**src/rtl/alu_arbiter.sv**
```systemverilog
// Round-robin arbiter sharing one combinational ALU between two requesters.
// Operands are registered into the ALU; the result is held until the owning requester takes it.
module alu_arbiter #(
  parameter int unsigned WIDTH = 32
) (
  input  logic             clk,
  input  logic             reset_n,

  input  logic             req0_valid,
  output logic             req0_ready,
  input  logic [WIDTH-1:0] req0_a,
  input  logic [WIDTH-1:0] req0_b,
  input  logic [2:0]       req0_op,

  input  logic             req1_valid,
  output logic             req1_ready,
  input  logic [WIDTH-1:0] req1_a,
  input  logic [WIDTH-1:0] req1_b,
  input  logic [2:0]       req1_op,

  output logic             resp0_valid,
  input  logic             resp0_ready,
  output logic             resp1_valid,
  input  logic             resp1_ready,
  output logic [WIDTH-1:0] resp_c,
  output logic             resp_err,

  output logic [WIDTH-1:0] alu_a,
  output logic [WIDTH-1:0] alu_b,
  output logic [2:0]       alu_op,
  input  logic [WIDTH-1:0] alu_c,

  output logic             busy
);

  typedef enum logic [1:0] {
    IDLE = 2'd0,
    EXEC = 2'd1,
    HOLD = 2'd2
  } state_e;

  state_e           state_q, state_d;
  logic             ptr_q, ptr_d;
  logic             id_q, id_d;
  logic [WIDTH-1:0] alu_a_q, alu_a_d;
  logic [WIDTH-1:0] alu_b_q, alu_b_d;
  logic [2:0]       alu_op_q, alu_op_d;
  logic [WIDTH-1:0] resp_c_q, resp_c_d;
  logic             resp_err_q, resp_err_d;

  logic             gnt_vld;
  logic             gnt_id;
  logic             op_illegal;
  logic             resp_done;

  // Grant: a lone requester always wins; on contention the pointer decides.
  always_comb begin
    gnt_vld = (state_q == IDLE) && (req0_valid || req1_valid);
    gnt_id  = (req0_valid && req1_valid) ? ptr_q : req1_valid;
  end

  assign req0_ready  = gnt_vld && !gnt_id;
  assign req1_ready  = gnt_vld &&  gnt_id;

  assign op_illegal  = (alu_op_q[2:1] == 2'b11);
  assign resp_done   = (state_q == HOLD) && (id_q ? resp1_ready : resp0_ready);

  assign resp0_valid = (state_q == HOLD) && !id_q;
  assign resp1_valid = (state_q == HOLD) &&  id_q;
  assign resp_c      = resp_c_q;
  assign resp_err    = resp_err_q;
  assign alu_a       = alu_a_q;
  assign alu_b       = alu_b_q;
  assign alu_op      = alu_op_q;
  assign busy        = (state_q != IDLE);

  always_comb begin
    state_d    = state_q;
    ptr_d      = ptr_q;
    id_d       = id_q;
    alu_a_d    = alu_a_q;
    alu_b_d    = alu_b_q;
    alu_op_d   = alu_op_q;
    resp_c_d   = resp_c_q;
    resp_err_d = resp_err_q;

    unique case (state_q)
      IDLE: begin
        if (gnt_vld) begin
          id_d    = gnt_id;
          ptr_d   = !gnt_id;
          state_d = EXEC;
          if (gnt_id) begin
            alu_a_d  = req1_a;
            alu_b_d  = req1_b;
            alu_op_d = req1_op;
          end else begin
            alu_a_d  = req0_a;
            alu_b_d  = req0_b;
            alu_op_d = req0_op;
          end
        end
      end
      EXEC: begin
        if (op_illegal) begin
          resp_c_d   = '0;
          resp_err_d = 1'b1;
        end else begin
          resp_c_d   = alu_c;
          resp_err_d = 1'b0;
        end
        state_d = HOLD;
      end
      HOLD: begin
        if (resp_done) begin
          state_d = IDLE;
        end
      end
      default: begin
        state_d = IDLE;
      end
    endcase
  end

  always_ff @(posedge clk or negedge reset_n) begin
    if (!reset_n) begin
      state_q    <= IDLE;
      ptr_q      <= 1'b0;
      id_q       <= 1'b0;
      alu_a_q    <= '0;
      alu_b_q    <= '0;
      alu_op_q   <= '0;
      resp_c_q   <= '0;
      resp_err_q <= 1'b0;
    end else begin
      state_q    <= state_d;
      ptr_q      <= ptr_d;
      id_q       <= id_d;
      alu_a_q    <= alu_a_d;
      alu_b_q    <= alu_b_d;
      alu_op_q   <= alu_op_d;
      resp_c_q   <= resp_c_d;
      resp_err_q <= resp_err_d;
    end
  end

endmodule

```
**config.mk**
```make
export PLATFORM = ihp-sg13g2
export DESIGN_NAME = alu_arbiter
export DESIGN_NICKNAME = d
export VERILOG_FILES = /design/src/rtl/alu_arbiter.sv
export SDC_FILE = /design/constraint.sdc
export NUM_CORES = 1
export LEC_CHECK = 0
export ABC_CLOCK_PERIOD_IN_PS = 2200
export BUFFER_PORTS_ARGS = -buffer_cell sg13g2_buf_2
export CAP_MARGIN = 20
export CORE_MARGIN = 20
export CORE_UTILIZATION = 30
export DETAILED_ROUTE_END_ITERATION = 12
export HOLD_SLACK_MARGIN = 0.05
export PLACE_DENSITY = 0.58
export SLEW_MARGIN = 5
export SYNTH_ARGS = -nofsm -noshare
export SYNTH_HDL_FRONTEND = slang
export SYNTH_SLANG_ARGS = --single-unit
```
**constraint.sdc**
```tcl
create_clock -name clk -period 2.2 [get_ports clk]
set_input_delay 0.44 -clock clk [delete_from_list [all_inputs] [get_ports clk]]
set_output_delay 0.44 -clock clk [all_outputs]
set_load 0.01 [all_outputs]
```
== After elaboration in Yosys (flattened, before gate mapping) ==
Index checks and enable logic that the tools add are counted.

* Output and inout bits: 105
* Logic and storage cells: 37
* Register bits: 104

* Reduce and logical (&&, ||, !) cells: 14
* Multiplexer cells: 10
* Equality and inequality tests: 5

{| class="wikitable"
|+ Operator list
! cell !! count
|-
| $mux 32 || 3
|-
| $logic_and 1x1->1 || 7
|-
| $pmux 2 s3 || 1
|-
| $eq 2x2->1 const B || 2
|-
| $mux 2 || 2
|-
| $ne 2x2->1 const B || 2
|-
| $reduce_and 2->1 || 2
|-
| $mux 1 || 3
|-
| $mux 3 || 1
|-
| $eq 2x1->1 const B || 1
|-
| $logic_not 1->1 || 2
|-
| $logic_not 2->1 || 1
|-
| $reduce_bool 2->1 || 1
|-
| $logic_or 1x1->1 || 1
|}

== Longest topological paths before layout ==
* Depth after elaboration: 4
* Gate-level depth with buffers: 7

== Worst setup path before layout ==
No wires, ideal clock.

* Kind: input -> output
* Start point: input port req1_valid
* End point: output port req0_ready
* Stages on the path: 5
* Arrival: 0.874 ns
* Path buffers: 3
* Slack: 0.886 ns
* Cell sequence: buf_8 > nand2_1 > buf_2 > buf_4 > and3_1

* Longest elaborated chain between the ends: 4
* Elaborated cells on any way between the ends: 6

{| class="wikitable"
|+ RTL lines
! what !! line !! source
|-
| start: declaration || 15 || <nowiki>input logic req1_valid,</nowiki>
|-
| $logic_and 1x1->1 || 59 || <nowiki>gnt_id = (req0_valid && req1_valid) ? ptr_q : req1_valid;</nowiki>
|-
| $mux 1 || 59 ||
|-
| $logic_not 1->1 || 62 || <nowiki>assign req0_ready = gnt_vld && !gnt_id;</nowiki>
|-
| $logic_and 1x1->1 (*) || 62 ||
|-
| end: declaration || 10 || <nowiki>output logic req0_ready,</nowiki>
|}

Mark *: on every way between the ends. The rest lies on a longest branch, timed or not.

== Worst setup path after layout ==
* Start point: register state_q[1]
* End point: output port req0_ready

* Longest elaborated chain between the ends: 3

{| class="wikitable"
|+ RTL lines
! what !! line !! source
|-
| start: declaration || 42 || <nowiki>state_e state_q, state_d;</nowiki>
|-
| start signal: assignment || 136 || <nowiki>state_q <= state_d;</nowiki>
|-
| $logic_not 2->1 || 58 || <nowiki>gnt_vld = (state_q == IDLE) && (req0_valid || req1_valid);</nowiki>
|-
| $logic_and 1x1->1 || 58 ||
|-
| $logic_and 1x1->1 || 62 ||
|}

No other way between the ends.

==> reports/results.tsv <==
stage	metric	value	unit
die	fp.dieW	219.5	um
cts	cts_buffer_depth	2	
global_route	grt_use_total	8.203	%
routing	drcViolationCount	0	
timing	clock_skew	0.002268	ns
cts	cts_buffers	17	
global_route	grt_pass1_vias	5994	
run	cap_violations	0	
global_route	top_usage_layer	Metal2	
timing	fin_crit_sh	71.90	%
synth	ys_warn_count	1	
routing	finalWirelength	30090	um
critical_path	cp.required	1.76	ns
critical_path	r2r-start	state_q[1]$_DFFE_PN0P_	
cts	cts_resized	0	
outcome	outcome	finished with violations	
routing	avgViaCountPerCell	6.086	
timing	drv_fanout	1	
synth	netlist_instances	577	
synth	syn_area	9662	um2
critical_path	cp_data_arrival_time	1.14	ns
cts	clock-sinks	104	
power	vdd_drop_max	0.006359	V
die	fp.coreArea	31130	um2
timing	fin_crit	1.582	ns
critical_path	critPathLaunchType	register	
synth	avgSynthCellArea	16.74	um2
layout	fin_nets	1093	
synth	synth_nets	749	
global_route	grt_max_degree	17	
die	taps	0	
global_route	metal2_usage	20.51	%
worst_hold_path	holdCritPathClass	reg -> reg	
timing	finalHoldViolCount	0	
timing	layout_setup_ws	0.6181	ns
global_route	gr-total-overflow	0	
die	rows	46	
cts	path_clk_slew	0.03	ns
timing	finalSetupViolCount	0	
cts	cts_tree	done	
layout	layout_commonest_cell	buf_2	
routing	ant_nets	0	
die	die_area	48160	um2
layout	final_util	41.83	%
cts	htree_levels	4	
place	place_area	12230	um2
place	place_hpwl	25420	um
place	place_ws	0.5699	ns
synth	ys_seq_elements	104	
timing	rsz0062_at_grt	no	
place	port_buffers	276	
routing	drt_first_iter_violations	355	
worst_hold_path	worstHoldStart	resp_c[23]$_DFFE_PN0P_	
global_route	grt_pass1_wl	44190	um
outcome	violations	max-fanout violations	
synth	ys_types	22	
timing	tightest_slew	0.3478	ns
power	p_leak	1200	nW
critical_path	worstPathMaxFanout	7	
die	initial_core_util	31.04	%
cts	root_buffer	buf_8	
critical_path	end_kind	primary output	
synth	yosysSeqAreaShare	52.74	%
timing	max_freq	632.2	MHz
die	ios	277	
critical_path	path_class	reg -> out	
global_route	metal4_usage	0.04580	%
routing	num_vias	5642	
layout	mostFrequentLayoutCells	buf_2 (279), buf_1 (111), dfrbpq_1 (104)	
place	gp_congestion	0.6029	
layout	drive_above_1_share	32.79	%
timing	relSlewSlack	86.13	%
critical_path	worstSetupStartpoint	state_q[1]$_DFFE_PN0P_	
cts	postCtsSetupBuffers	0	
routing	drtPass1Iterations	5	
global_route	use_metal3	13.07	%
layout	diodes	0	
layout	synthToLayoutAreaGrowth	34.78	%
power	total_power	0.008484	W
die	die_h	219.5	um
cts	clock_latency	0.30	ns
timing	slew_violations	0	
power	power_density	651.5	nW/um2
global_route	antenna_found_initial	0	
cts	hold_buffers	0	
layout	stdcell_area	13020	um2
routing	wire_per_inst	32.46	um
timing	tns	0	ns
## synthesized netlist by cell type (all sizes together)
library cell	instances	area share [%]
nand2b	5	0.47
buf	67	8.3
dfrbpq	104	53
mux2	1	0.19
nor3	1	0.17
and3	1	0.13
inv	55	3.2
a21o	3	0.39
nor2b	1	0.094
a22oi	18	2.0
o21ai	100	9.4
nand3	49	4.6
nand2	33	2.5
a221oi	18	2.7
and2	19	1.8
nand4	98	11
nor2	4	0.38
## layer usage
metal   part of all wire, %  wire length (um)
Metal5               0.0033                 1
Metal4                  1.8               537
Metal3                   45             13610
Metal2                   53             15950
## area by class of cell
class / instances / area, um2
fillers: 2003 / 18110
repair buffers: 392 / 3366
clock buffers: 17 / 749.3
inverters: 55 / 304.8
multi-input cells: 351 / 3464
flip-flops and latches: 104 / 5095
clock inverters: 8 / 43.55
## metrics by stage
step	instances	hold slack, ns
after CTS	927	0.2839
after global placement	902	0.2710
after floorplan	577	0.2873
after detailed placement	902	0.2754
final	927	0.2796
after global routing	927	0.2818
## critical path, cell delays in order, from the launching register on
cell and delay, ns:
dfrbpq_1 0.19, nor2_2 0.17, buf_1 0.20, and3_1 0.18
buf_2 0.10
## state kept, by name (all words and copies together), names as in the netlist
register and flops:
alu_a 32, id_q 1, ptr_q 1, resp_err 1, alu_b 32, alu_op 3, resp_c 32, state_q 2
## cells by family (layout without fill, tap and decap cells)
group | Yosys count | in the layout | share of synthesized area [%]
AND/OR/NAND/NOR | 211 | 211 | 21.15
buffers and inverters | 122 | 472 | 11.42
multiplexers | 1 | 1 | 0.1878
flip-flops | 104 | 104 | 52.74
AO/OA/AOI/OAI | 139 | 139 | 14.51
## final timing paths
| check | endpoint | slack (ns) | depth (start not counted) |
|---|---|---|---|
| setup / recovery | req0_ready | 0.62 | 4 |
| hold / removal | resp_c[23]$_DFFE_PN0P_ | 0.28 | 2 |
| setup reg to reg | alu_b[21]$_DFFE_PN0P_ | 0.65 | 8 |
| max in group asynchronous | alu_a[31]$_DFFE_PN0P_ | 1.24 | 3 |
| min in group asynchronous | alu_b[17]$_DFFE_PN0P_ | 0.41 | 1 |
| hold reg to reg | resp_c[23]$_DFFE_PN0P_ | 0.28 | 2 |
## power breakdown
| part | total [W] | switching, W | internal [W] |
|---|---|---|---|
| logic | 0.00271 | 0.00161 | 0.00110 |
| registers | 0.00411 | 0.000304 | 0.00381 |
| clock network | 0.00166 | 0.000563 | 0.00110 |
| total | 0.00848 | 0.00248 | 0.00601 |
Note: power is estimated with default switching activity, not from simulation.
